$ cat src/rtl/mem_access_pkg.sv
// ============================================================================
// Module      : mem_access_pkg
// Description : Op codes, FSM states, lane offsets and decode helpers for the
//               MIPS memory-stage load/store unit.
// Revision    : 1.0 - initial release
// ============================================================================
`default_nettype none

package mem_access_pkg;

    localparam logic [3:0] OP_LB  = 4'b0000;
    localparam logic [3:0] OP_LH  = 4'b0001;
    localparam logic [3:0] OP_LW  = 4'b0011;
    localparam logic [3:0] OP_LBU = 4'b0100;
    localparam logic [3:0] OP_LHU = 4'b0101;
    localparam logic [3:0] OP_SB  = 4'b1000;
    localparam logic [3:0] OP_SH  = 4'b1001;
    localparam logic [3:0] OP_SW  = 4'b1011;

    typedef enum logic [2:0] {
        ST_IDLE = 3'd0,
        ST_RD   = 3'd1,
        ST_CAP  = 3'd2,
        ST_WR   = 3'd3,
        ST_RESP = 3'd4
    } state_t;

    typedef enum logic [1:0] {
        SZ_BYTE = 2'd0,
        SZ_HALF = 2'd1,
        SZ_WORD = 2'd2,
        SZ_NONE = 2'd3
    } size_t;

    // Big-endian: byte offset 0 is the most significant lane of the word.
    localparam logic [1:0] LANE_B0 = 2'd0;
    localparam logic [1:0] LANE_B1 = 2'd1;
    localparam logic [1:0] LANE_B2 = 2'd2;
    localparam logic [1:0] LANE_B3 = 2'd3;
    localparam logic [1:0] LANE_H0 = 2'd0;
    localparam logic [1:0] LANE_H2 = 2'd2;

    function automatic size_t op_size(input logic [3:0] op);
        case (op)
            OP_LB, OP_LBU, OP_SB: op_size = SZ_BYTE;
            OP_LH, OP_LHU, OP_SH: op_size = SZ_HALF;
            OP_LW, OP_SW:         op_size = SZ_WORD;
            default:              op_size = SZ_NONE;
        endcase
    endfunction

    function automatic logic is_store(input logic [3:0] op);
        is_store = (op == OP_SB) || (op == OP_SH) || (op == OP_SW);
    endfunction

    function automatic logic is_unsigned(input logic [3:0] op);
        is_unsigned = (op == OP_LBU) || (op == OP_LHU);
    endfunction

    function automatic logic is_misaligned(input logic [3:0] op, input logic [1:0] off);
        case (op_size(op))
            SZ_HALF: is_misaligned = off[0];
            SZ_WORD: is_misaligned = (off != 2'd0);
            default: is_misaligned = 1'b0;
        endcase
    endfunction

endpackage

`default_nettype wire

$ cat src/rtl/mem_lane_align.sv
// ============================================================================
// Module      : mem_lane_align
// Description : Combinational big-endian lane extract/extend for loads and
//               lane merge for sub-word stores.
// Revision    : 1.0 - initial release
// ============================================================================
`default_nettype none

module mem_lane_align
    import mem_access_pkg::*;
(
    input  logic [3:0]  op_i,
    input  logic [1:0]  offset_i,
    input  logic [31:0] word_i,
    input  logic [15:0] wdata_i,
    output logic [31:0] load_o,
    output logic [31:0] merge_o
);

    logic [7:0]  w_byte;
    logic [15:0] w_half;

    always_comb begin
        w_byte = word_i[7:0];
        case (offset_i)
            LANE_B0: w_byte = word_i[31:24];
            LANE_B1: w_byte = word_i[23:16];
            LANE_B2: w_byte = word_i[15:8];
            LANE_B3: w_byte = word_i[7:0];
            default: w_byte = word_i[7:0];
        endcase

        w_half = word_i[31:16];
        case (offset_i)
            LANE_H0: w_half = word_i[31:16];
            LANE_H2: w_half = word_i[15:0];
            default: w_half = word_i[31:16];
        endcase
    end

    always_comb begin
        load_o = word_i;
        case (op_size(op_i))
            SZ_BYTE: load_o = is_unsigned(op_i) ? {24'd0, w_byte} : {{24{w_byte[7]}}, w_byte};
            SZ_HALF: load_o = is_unsigned(op_i) ? {16'd0, w_half} : {{16{w_half[15]}}, w_half};
            default: load_o = word_i;
        endcase
    end

    // Only the addressed lane changes; the rest of the old word is kept.
    always_comb begin
        merge_o = word_i;
        case (op_size(op_i))
            SZ_BYTE: begin
                case (offset_i)
                    LANE_B0: merge_o[31:24] = wdata_i[7:0];
                    LANE_B1: merge_o[23:16] = wdata_i[7:0];
                    LANE_B2: merge_o[15:8]  = wdata_i[7:0];
                    LANE_B3: merge_o[7:0]   = wdata_i[7:0];
                    default: merge_o = word_i;
                endcase
            end
            SZ_HALF: begin
                case (offset_i)
                    LANE_H0: merge_o[31:16] = wdata_i;
                    LANE_H2: merge_o[15:0]  = wdata_i;
                    default: merge_o = word_i;
                endcase
            end
            default: merge_o = word_i;
        endcase
    end

endmodule

`default_nettype wire

$ cat src/rtl/mem_access_unit.sv
// ============================================================================
// Module      : mem_access_unit
// Description : Single-outstanding load/store initiator with sub-word
//               read-modify-write and alignment/illegal-op checking.
// Revision    : 1.0 - initial release
// ============================================================================
`default_nettype none

module mem_access_unit
    import mem_access_pkg::*;
#(
    parameter int ADDR_W = 8
) (
    input  logic        clk,
    input  logic        rst,
    input  logic        req_valid,
    output logic        req_ready,
    input  logic [3:0]  req_op,
    input  logic [31:0] req_addr,
    input  logic [31:0] req_wdata,
    output logic        resp_valid,
    output logic        resp_err,
    output logic [31:0] resp_rdata,
    output logic [31:0] mem_addr,
    output logic [31:0] mem_wdata,
    output logic        mem_read,
    output logic        mem_write,
    input  logic [31:0] mem_rdata
);

    state_t      state_q, state_d;
    logic [3:0]  op_q, op_d;
    logic [31:0] addr_q, addr_d;
    logic [31:0] wdata_q, wdata_d;
    logic [31:0] rdata_q, rdata_d;
    logic        err_q, err_d;
    logic        w_err;
    logic [31:0] w_load;
    logic [31:0] w_merge;

    assign w_err = (op_size(req_op) == SZ_NONE) || is_misaligned(req_op, req_addr[1:0]);

    mem_lane_align u_align (
        .op_i     (op_q),
        .offset_i (addr_q[1:0]),
        .word_i   (mem_rdata),
        .wdata_i  (wdata_q[15:0]),
        .load_o   (w_load),
        .merge_o  (w_merge)
    );

    always_comb begin
        state_d = state_q;
        op_d    = op_q;
        addr_d  = addr_q;
        wdata_d = wdata_q;
        rdata_d = rdata_q;
        err_d   = err_q;
        case (state_q)
            ST_IDLE: begin
                if (req_valid) begin
                    op_d    = req_op;
                    addr_d  = req_addr;
                    wdata_d = req_wdata;
                    rdata_d = 32'd0;
                    err_d   = w_err;
                    if (w_err)
                        state_d = ST_RESP;
                    else if (op_size(req_op) == SZ_WORD && is_store(req_op))
                        state_d = ST_WR;
                    else
                        state_d = ST_RD;
                end
            end
            ST_RD:   state_d = ST_CAP;
            ST_CAP: begin
                if (is_store(op_q)) begin
                    wdata_d = w_merge;
                    state_d = ST_WR;
                end else begin
                    rdata_d = w_load;
                    state_d = ST_RESP;
                end
            end
            ST_WR:   state_d = ST_RESP;
            ST_RESP: state_d = ST_IDLE;
            default: state_d = ST_IDLE;
        endcase
    end

    always_ff @(posedge clk) begin
        if (rst) begin
            state_q <= ST_IDLE;
            op_q    <= 4'd0;
            addr_q  <= 32'd0;
            wdata_q <= 32'd0;
            rdata_q <= 32'd0;
            err_q   <= 1'b0;
        end else begin
            state_q <= state_d;
            op_q    <= op_d;
            addr_q  <= addr_d;
            wdata_q <= wdata_d;
            rdata_q <= rdata_d;
            err_q   <= err_d;
        end
    end

    // Bits above ADDR_W are not decoded by the memory but still pass through.
    assign mem_addr   = {addr_q[31:ADDR_W], addr_q[ADDR_W-1:2], 2'b00};
    assign mem_wdata  = wdata_q;
    assign mem_read   = (state_q == ST_RD);
    assign mem_write  = (state_q == ST_WR);
    assign req_ready  = (state_q == ST_IDLE);
    assign resp_valid = (state_q == ST_RESP);
    assign resp_err   = err_q & resp_valid;
    assign resp_rdata = rdata_q;

endmodule

`default_nettype wire

$ cat config.mk
export PLATFORM = asap7
export DESIGN_NAME = mem_access_unit
export DESIGN_NICKNAME = d
export VERILOG_FILES = /design/src/rtl/mem_access_pkg.sv /design/src/rtl/mem_lane_align.sv /design/src/rtl/mem_access_unit.sv
export SDC_FILE = /design/constraint.sdc
export NUM_CORES = 1
export LEC_CHECK = 0
export BUFFER_PORTS_ARGS = -buffer_cell BUFx2_ASAP7_75t_R
export CAP_MARGIN = 20
export CORE_MARGIN = 2
export CORE_UTILIZATION = 50
export CORNER = BC
export CTS_BUF_LIST = BUFx2_ASAP7_75t_R BUFx4_ASAP7_75t_R BUFx8_ASAP7_75t_R
export CTS_CLUSTER_DIAMETER = 30
export DETAILED_ROUTE_END_ITERATION = 10
export GPL_TIMING_DRIVEN = 0
export HOLD_SLACK_MARGIN = 5.0
export PLACE_DENSITY = 0.88
export SYNTH_ARGS = -nofsm -noshare
export SYNTH_HDL_FRONTEND = slang
export SYNTH_SLANG_ARGS = --single-unit
$ cat constraint.sdc
# times in ps, capacitances in fF
create_clock -name clk -period 542 [get_ports clk]
set_input_delay 27.1 -clock clk [delete_from_list [all_inputs] [get_ports clk]]
set_output_delay 27.1 -clock clk [all_outputs]
set_load 5 [all_outputs]
==> out/qor.txt, run 1 <==
Setup TNS - 0 ps
H-tree Lvls - 3
Hold Crit Endpoint - addr_q[6]
Worst slew margin - 0.839
Yosys top cell by area - DFFHQNx1
internal power - 0.000536 W
1st-pass router iterations - 4
Pleak - 74.6 nW
Die Footprint - 306 um^2
HP Start - req_addr[6]
Row Count - 49
switch share - 0.363
max-slew violations - 0
CTS tree - built
Critical Path RT - 582 ps
internal reg-to-reg setup slack - 332 ps
Starting Density - 0.513
synthesized area per cell - 0.120 um^2
switching power - 0.000305 W
status - finished clean
Hold Buf Count CTS - 92
share of cells above drive strength 1 - 0.554
Post-synth top cells - INVx1 (126), DFFHQNx1 (106), BUFx2 (67), OA211x2 (63), NAND2x1 (55)
Antenna diodes - 0
via/cell ratio - 7.21
all-layer global routing usage - 0.105
final wirelength - 2.80 mm
CTS buffer count - 9
actual slew at the worst max-slew pin - 51.4 ps
crit end category - flip-flop
CTS resizes - 0
count leader, synth - INVx1
Area contributors post-synth - DFFHQNx1 (34%), OA211x2 (8.1%), AOI211x1 (6.1%)
Reg-to-Reg End - resp_rdata[25]
worst skew pair latency - 52 ps
RSZ-0062 raised after global routing - no
Synth Flop Type - DFFHQNx1
max_cap viols - 0
number of setup buffers added after CTS - 0
Synthesis Warnings - 1
total gr overflow - 0
Cells after Synth - 758
Worst setup SP type - flip-flop
crit share post-route - 0.388
crit path kind - reg2reg
vias in the first global route - 7746
#FFs+latches synth - 106
Clock Tree Buf Depth - 2
PwrDens - 7120 nW/um^2
Post-DP HPWL - 2.13 mm
Fmax - 4760 MHz
Netlist Area Pre-Place - 91.2 um^2
Clock Sinks - 106
area share of the largest cell type after synthesis - 0.339
Seq/Total Area, Yosys - 0.339
fin util - 0.665
Final setup viols - 0
routability congestion estimate from global placement - 0.622
1st-iter DRT viols - 221
Critical R2R Launch - addr_q[1]
largest net degree at the start of global routing - 19
clock skew - 4.12 ps
clock share of power - 0.200
IO buf count - 201
final hold vios - 0
R2R depth - 6
Final Critical Period - 210 ps
routed via count - 8495
Reg power frac - 0.405
Final nets - 1178
WHS Path Cells - 3
drt wl/cell - 2.37 um
WP data arrival - 250 ps
Peak VDD IR - 1930 uV
Comb pwr share - 0.395
first-pass GRT wire length - 4.09 mm
worst hold path type - in2reg
DRC - 0
Root Driver - BUFx4
CORE AREA - 178 um^2
clk slew on worst S/H paths - 24 ps
die width - 17.5 um
Top-Level Pins - 204
Die H - 17.5 um
ys async rst share - 0
Hold WS - 6.51 ps
area grow syn2layout - 29.6%
Yosys cell types - 38
critical-path maximum fanout - 10
antenna-violating nets left - 0
cell type report:
type                    count  area (um^2)
multi-input cells         432         47.3
clock buffers              10         1.09
repair buffers            305         22.2
well taps                  98         2.86
plain buffers              89         7.22
flip-flops and latches    106         30.9
clock inverters             6        0.787
tie cells                   2       0.0875
fillers                   852         59.7
inverters                 130         5.79
power by group through the flow:
stage,sequential (W),clock [W],combinational (W)
2_1_floorplan,0.000351,0,0.000241
3_3_place_gp,0.000352,0,0.000309
3_5_place_dp,0.000353,0,0.000311
4_1_cts,0.000341,0.000167,0.000326
5_1_grt,0.000342,0.000175,0.000342
6_report,0.000341,0.000168,0.000332
cell usage in the layout, fill, tap and decap left out, types with 3 or more instances in the layout:
master / netlist / routed
OR2x2: 53 / 53
AO221x1: 10 / 10
OA21x2: 35 / 35
BUFx3: 14 / 14
BUFx4: 0 / 9
AO32x1: 31 / 31
AO21x1: 21 / 21
BUFx2: 67 / 372
NOR2x1: 4 / 4
AO22x1: 3 / 3
AOI211x1: 32 / 32
AO22x2: 5 / 5
AND2x2: 17 / 17
AND4x1: 18 / 18
OAI21x1: 22 / 22
INVx1: 126 / 126
OR4x1: 3 / 3
DFFHQNx1: 106 / 106
INVx2: 3 / 3
OA211x2: 63 / 63
OR3x1: 27 / 27
BUFx6f: 6 / 6
AND3x1: 10 / 10
NAND2x1: 55 / 55
AOI22x1: 7 / 7
kinds of logic (layout without fill, tap and decap cells):
family	Yosys count	in the layout	synth area share
simple gates	195	195	0.195
xor+xnor	1	1	0.00176
compound gates	235	235	0.320
other cells	1	2	0.000480
fa+ha+maj	1	1	0.00144
flops	106	106	0.339
buf+inv	219	540	0.143
critical path: stages (launching register included):
cell	delay, ps
DFFHQNx1	54
BUFx3	27
OA211x2	24
OR3x2	29
AO31x2	26
BUFx6f	21
AOI211x1	12
how the worst max path moves through the flow:
stage | startpoint | to | slack, ps | depth (start not counted)
detailed placement | state_q[2] | op_q[3] | 336 | 6
floorplan | state_q[2] | mem_wdata[21] | 352 | 6
global placement | state_q[2] | op_q[3] | 337 | 6
CTS | addr_q[1] | resp_rdata[29] | 335 | 6
global route | addr_q[1] | resp_rdata[22] | 328 | 7
finish | addr_q[1] | resp_rdata[25] | 332 | 6
through the flow:
stage / instance area (um^2) / worst slack (ps) / power (W) / instances
after floorplan: 91.3 / 352 / 0.000592 / 759
after global placement: 109 / 337 / 0.000661 / 1058
after detailed placement: 109 / 336 / 0.000663 / 1058
after CTS: 117 / 335 / 0.000834 / 1166
after global routing: 118 / 328 / 0.000859 / 1178
final: 118 / 332 / 0.000841 / 1178
registers in the layout, summed over array words and instances (netlist names), named ones only:
signal,count
err_q,1
resp_rdata,32
addr_q,32
op_q,4
state_q,3
mem_wdata,32
per-layer routing:
layer / share of wire / GRT usage / wire [um] / vias up
M3: 0.48 / 0.216 / 1330 / 761
M1: - / - / - / 3207
M4: 0.14 / 0.0368 / 380 / 178
M6: 0 / 0 / 0 / 0
M5: 0.076 / 0.0469 / 212 / 2
M2: 0.31 / 0.214 / 874 / 4347
M7: 0 / 0 / 0 / -
(Power assumes the default switching activity.)
==> run 2, diff against run 1 <==
==> constraint.sdc (replaced) <==
# times in ps, capacitances in fF
create_clock -name clk -period 210 [get_ports clk]
set_input_delay 10.5 -clock clk [delete_from_list [all_inputs] [get_ports clk]]
set_output_delay 10.5 -clock clk [all_outputs]
set_load 5 [all_outputs]
==> run 2 against run 1 <==
Non-clock buffer count grew 131. Global-route usage grew 0.97 points. Register-to-register slack lost 330 ps. Count of clock-buffer cells in the layout is the same. Design area grew 8.2%. Clock skew shrank 0.58 ps. Critical path type unchanged.
==> out/qor.txt, run 2 (synthesis results as in run 1) <==
Post-DP HPWL - 2.13 mm
share of cells above drive strength 1 - 0.604
die width - 17.5 um
Fmax - 4800 MHz
max-slew violations - 0
clk slew on worst S/H paths - 24 ps
total gr overflow - 0
final wirelength - 3.07 mm
first-pass GRT wire length - 4.48 mm
CORE AREA - 178 um^2
all-layer global routing usage - 0.115
commonest non-fill, non-tap cell in the layout - BUFx2
Slowest-stage cell, CP - DFFHQNx2
FF/Latch Area - 30.9 um^2
Root Driver - BUFx4
Placement Cell Area - 109 um^2
antenna-violating nets left - 0
Power Total - 0.00226 W
Starting Density - 0.513
Critical Path RT - 249 ps
crit end category - flip-flop
drt wl/cell - 2.35 um
CP bufs+invs - 2
status - finished clean
Die Footprint - 306 um^2
Antenna diodes - 0
post-route cell area - 128 um^2
Top-Level Pins - 204
Peak VDD IR - 5750 uV
area grow syn2layout - 40.2%
crit path kind - reg2reg
CTS buffer count - 9
worst hold path type - in2reg
Row Count - 49
Pleak - 80.9 nW
1st-iter DRT viols - 207
H-tree Lvls - 3
max_cap viols - 0
Worst slew margin - 0.839
final cell count without fillers - 1309
most frequent cells in the layout - BUFx2 (500), INVx1 (126), DFFHQNx1 (104), OA211x2 (63), NAND2x1 (55)
critical-path maximum fanout - 10
Die H - 17.5 um
Setup TNS - 0 ps
placed cell count - 1058
1st-pass router iterations - 5
WP data arrival - 247 ps
crit-path cells - BUFx3, OA211x2, OR3x2, AO31x2, BUFx6f, AOI211x1
vias in the first global route - 8431
routability congestion estimate from global placement - 0.622
actual slew at the worst max-slew pin - 51.4 ps
crit share post-route - 0.991
Multi-input gate area - 47.3 um^2
via/cell ratio - 7.09
Final nets - 1309
final hold vios - 0
Clock Tree Buf Depth - 2
Top delay family on crit path - compound AO/OA/AOI/OAI gates
Worst setup SP type - flip-flop
# fillers - 750
PwrDens - 17700 nW/um^2
largest net degree at the start of global routing - 19
Setup WS post-layout - 1.86 ps
clock skew - 3.54 ps
DRC - 0
Final Critical Period - 208 ps
routed via count - 9286
dpl ws - 3.81 ps
worst skew pair latency - 51 ps
Clock Sinks - 106
Final setup viols - 0
CTS tree - built
Largest stage delay, worst path - 53 ps
IO buf count - 201
## run 2: changes by cell type in the layout (fill, tap and decap cells not counted)
cell,previous run,this run
AND3x2,0,1
AND3x1,10,9
BUFx3,14,17
DFFHQNx1,106,104
DFFHQNx2,0,2
BUFx2,372,500
## run 2: worst reg2reg max path, delay by kind of cell, from the launching register on
kind                   cells  stage delay, ps
buffers and inverters      2              49
AND/OR/NAND/NOR            1              29
flip-flops                 1              53
AO/OA/AOI/OAI              3              65
## run 2: cell type report
class,instances,area share
clock inverter,6,0.00616
tie,2,0.000684
clock buffer,10,0.00855
multi-input combinational,432,0.370
timing repair buffer,437,0.249
tap,98,0.0223
inverter,130,0.0453
buffer,88,0.0560
sequential,106,0.242
## run 2: power by group
part	switching, W	internal (W)
logic	0.000492	0.000449
registers	0.0000367	0.000845
clock network	0.000289	0.000147
total	0.000819	0.00144
## run 2: path summary, 6_finish.rpt
path	startpoint	endpoint	slack, ps	depth (start not counted)
setup / recovery	addr_q[1]	resp_rdata[25]	2	6
hold / removal	mem_rdata[19]	resp_rdata[19]	5	5
setup reg to reg	addr_q[1]	resp_rdata[25]	2	6
hold reg to reg	mem_wdata[29]	mem_wdata[29]	44	2
## run 2: timing repair
item,in CTS,in global routing
setup buffers,0,2
hold endpoints to repair,105,17
hold buffers,217,17
gates resized for setup,0,4
setup endpoints to repair,0,31
## run 2: per-layer routing
metal,vias up,global-route usage,wire length (um)
M1,3469,-,-
M2,4750,0.228,916
M3,883,0.247,1520
M4,176,0.0388,424
M5,6,0.0430,200
M6,2,0,1
M7,-,0.00205,6
## run 2: stage by stage
| stage | hold WS, ps | utilization |
|---|---|---|
| floorplan | 16.1 | - |
| global placement | 32.2 | 0.611 |
| detailed placement | 32.3 | 0.611 |
| CTS | -7.67 | 0.711 |
| global route | 5.50 | 0.719 |
| finish | 4.93 | 0.719 |
==> run 3, diff against run 2 <==
--- a/config.mk
+++ b/config.mk
@@ -15,7 +15,7 @@
 export DETAILED_ROUTE_END_ITERATION = 10
 export GPL_TIMING_DRIVEN = 0
 export HOLD_SLACK_MARGIN = 5.0
-export PLACE_DENSITY = 0.88
+export PLACE_DENSITY = 0.91
 export SYNTH_ARGS = -nofsm -noshare
 export SYNTH_HDL_FRONTEND = slang
 export SYNTH_SLANG_ARGS = --single-unit
==> constraint.sdc (replaced) <==
# times in ps, capacitances in fF
create_clock -name clk -period 190 [get_ports clk]
set_input_delay 9.5 -clock clk [delete_from_list [all_inputs] [get_ports clk]]
set_output_delay 9.5 -clock clk [all_outputs]
set_load 5 [all_outputs]
==> run 3 against run 2 <==
The run now ends with setup timing unresolved. Global-route usage rose by 0.49 points. Fmax rose by 6.6%. Critical path depth rose by 1. Utilization rose by 2.1 points. Design area rose by 2.9%. Count of clock-buffer cells in the layout fell by 1.
==> out/qor.txt, run 3 (synthesis results as in run 1) <==
RSZ-0062 raised after global routing - yes
Die H - 17.5 um
failing checks - setup timing
final wirelength - 3.39 mm
largest net degree at the start of global routing - 20
max_cap viols - 0
actual slew at the worst max-slew pin - 51.3 ps
share of cells above drive strength 1 - 0.620
all-layer global routing usage - 0.120
first-pass GRT wire length - 4.64 mm
CORE AREA - 178 um^2
die width - 17.5 um
dpl ws - -15.2 ps
Die Footprint - 306 um^2
max-slew violations - 0
routability congestion estimate from global placement - 0.600
M4 WL post-DR - 494 um
crit path kind - reg2reg
vias in the first global route - 8628
via/cell ratio - 7.27
Post-DP HPWL - 2.11 mm
DRC - 0
Final setup viols - 26
Worst setup SP type - flip-flop
Pleak - 84.6 nW
status - finished with violations
# fillers - 686
clk slew on worst S/H paths - 25 ps
Top-Level Pins - 204
crit share post-route - 1.03
drt wl/cell - 2.54 um
worst skew pair latency - 52 ps
Row Count - 49
Final nets - 1331
Antenna diodes - 0
IO buf count - 201
Fmax - 5120 MHz
clock skew - 3.67 ps
Placement Cell Area - 109 um^2
post-route cell area - 132 um^2
H-tree Lvls - 3
1st-iter DRT viols - 294
worst hold path type - in2reg
CTS tree - built
crit end category - flip-flop
M2 wire length - 942 um
antenna-violating nets left - 0
Critical R2R Launch - addr_q[1]
Root Driver - BUFx4
Peak VDD IR - 6460 uV
most frequent cells in the layout - BUFx2 (495), INVx1 (124), DFFHQNx1 (102), OA211x2 (63), NAND2x1 (54)
CTS buffer count - 9
WP data arrival - 235 ps
commonest non-fill, non-tap cell in the layout - BUFx2
Clock Sinks - 106
WL M3 - 1.72 mm
HP Start - mem_rdata[13]
PwrDens - 19500 nW/um^2
critical-path maximum fanout - 10
area grow syn2layout - 44.3%
Critical Path RT - 229 ps
Clock Tree Buf Depth - 2
Worst slew margin - 0.840
Setup WS post-layout - -5.21 ps
Final Critical Period - 195 ps
Starting Density - 0.513
1st-pass router iterations - 4
CP startpoint - addr_q[1]
total gr overflow - 0
routed via count - 9675
final hold vios - 0
fin util - 0.740
Hold WS - 5.18 ps
## run 3: repair_timing
action	CTS	global route
endpoints found under the hold margin	106	22
setup endpoints to repair	70	85
resized for setup	18	32
gates cloned	0	1
pin swaps	13	16
hold buffers	217	21
setup buffers	9	10
## run 3: final cells by class
| class | count | area (um^2) | area share |
|---|---|---|---|
| multi-input cells | 432 | 47.6 | 0.362 |
| repair buffers | 459 | 33.9 | 0.257 |
| flip-flops and latches | 106 | 31.0 | 0.235 |
| plain buffers | 88 | 8.06 | 0.0613 |
| inverters | 130 | 5.83 | 0.0443 |
| well taps | 98 | 2.86 | 0.0217 |
| clock inverters | 7 | 1.39 | 0.0105 |
| clock buffers | 9 | 0.919 | 0.00698 |
| tie cells | 2 | 0.0875 | 0.000665 |
## run 3: path summary, 6_finish.rpt
path | end | slack, ps | cells past startpoint
max | resp_rdata[21] | -5 | 7
min | resp_rdata[13] | 5 | 5
max reg2reg | resp_rdata[21] | -5 | 7
min reg2reg | mem_wdata[20] | 45 | 2
## run 3: critical path: stages (launching register included)
cell and delay, ps:
DFFHQNx2 50, BUFx6f 16, NAND2x1 6, OA211x2 26, OR3x2 27, AO31x2 22, BUFx6f 19, AOI211x1 12
## run 3: metrics by stage
step | power, W | cells | TNS, ps
floorplan | 0.00169 | 759 | 0
global placement | 0.00188 | 1058 | -536
detailed placement | 0.00189 | 1058 | -610
CTS | 0.00247 | 1300 | -0.550
global route | 0.00261 | 1331 | -151
finish | 0.00256 | 1331 | -69.5
## run 3: report_power, final
group	leakage (nW)	switching [W]	internal [W]
registers	17.4	0.0000423	0.000934
clock network	1.28	0.000336	0.000148
logic	66.0	0.000572	0.000528
## run 3: routing by layer
metal / track usage / vias up / share of wire
M1: - / 3513 / -
M2: 0.233 / 4903 / 0.28
M3: 0.262 / 1032 / 0.51
M4: 0.0356 / 225 / 0.15
M5: 0.0490 / 2 / 0.067
M6: 0.000202 / 0 / 0
M7: 0.00112 / - / 0
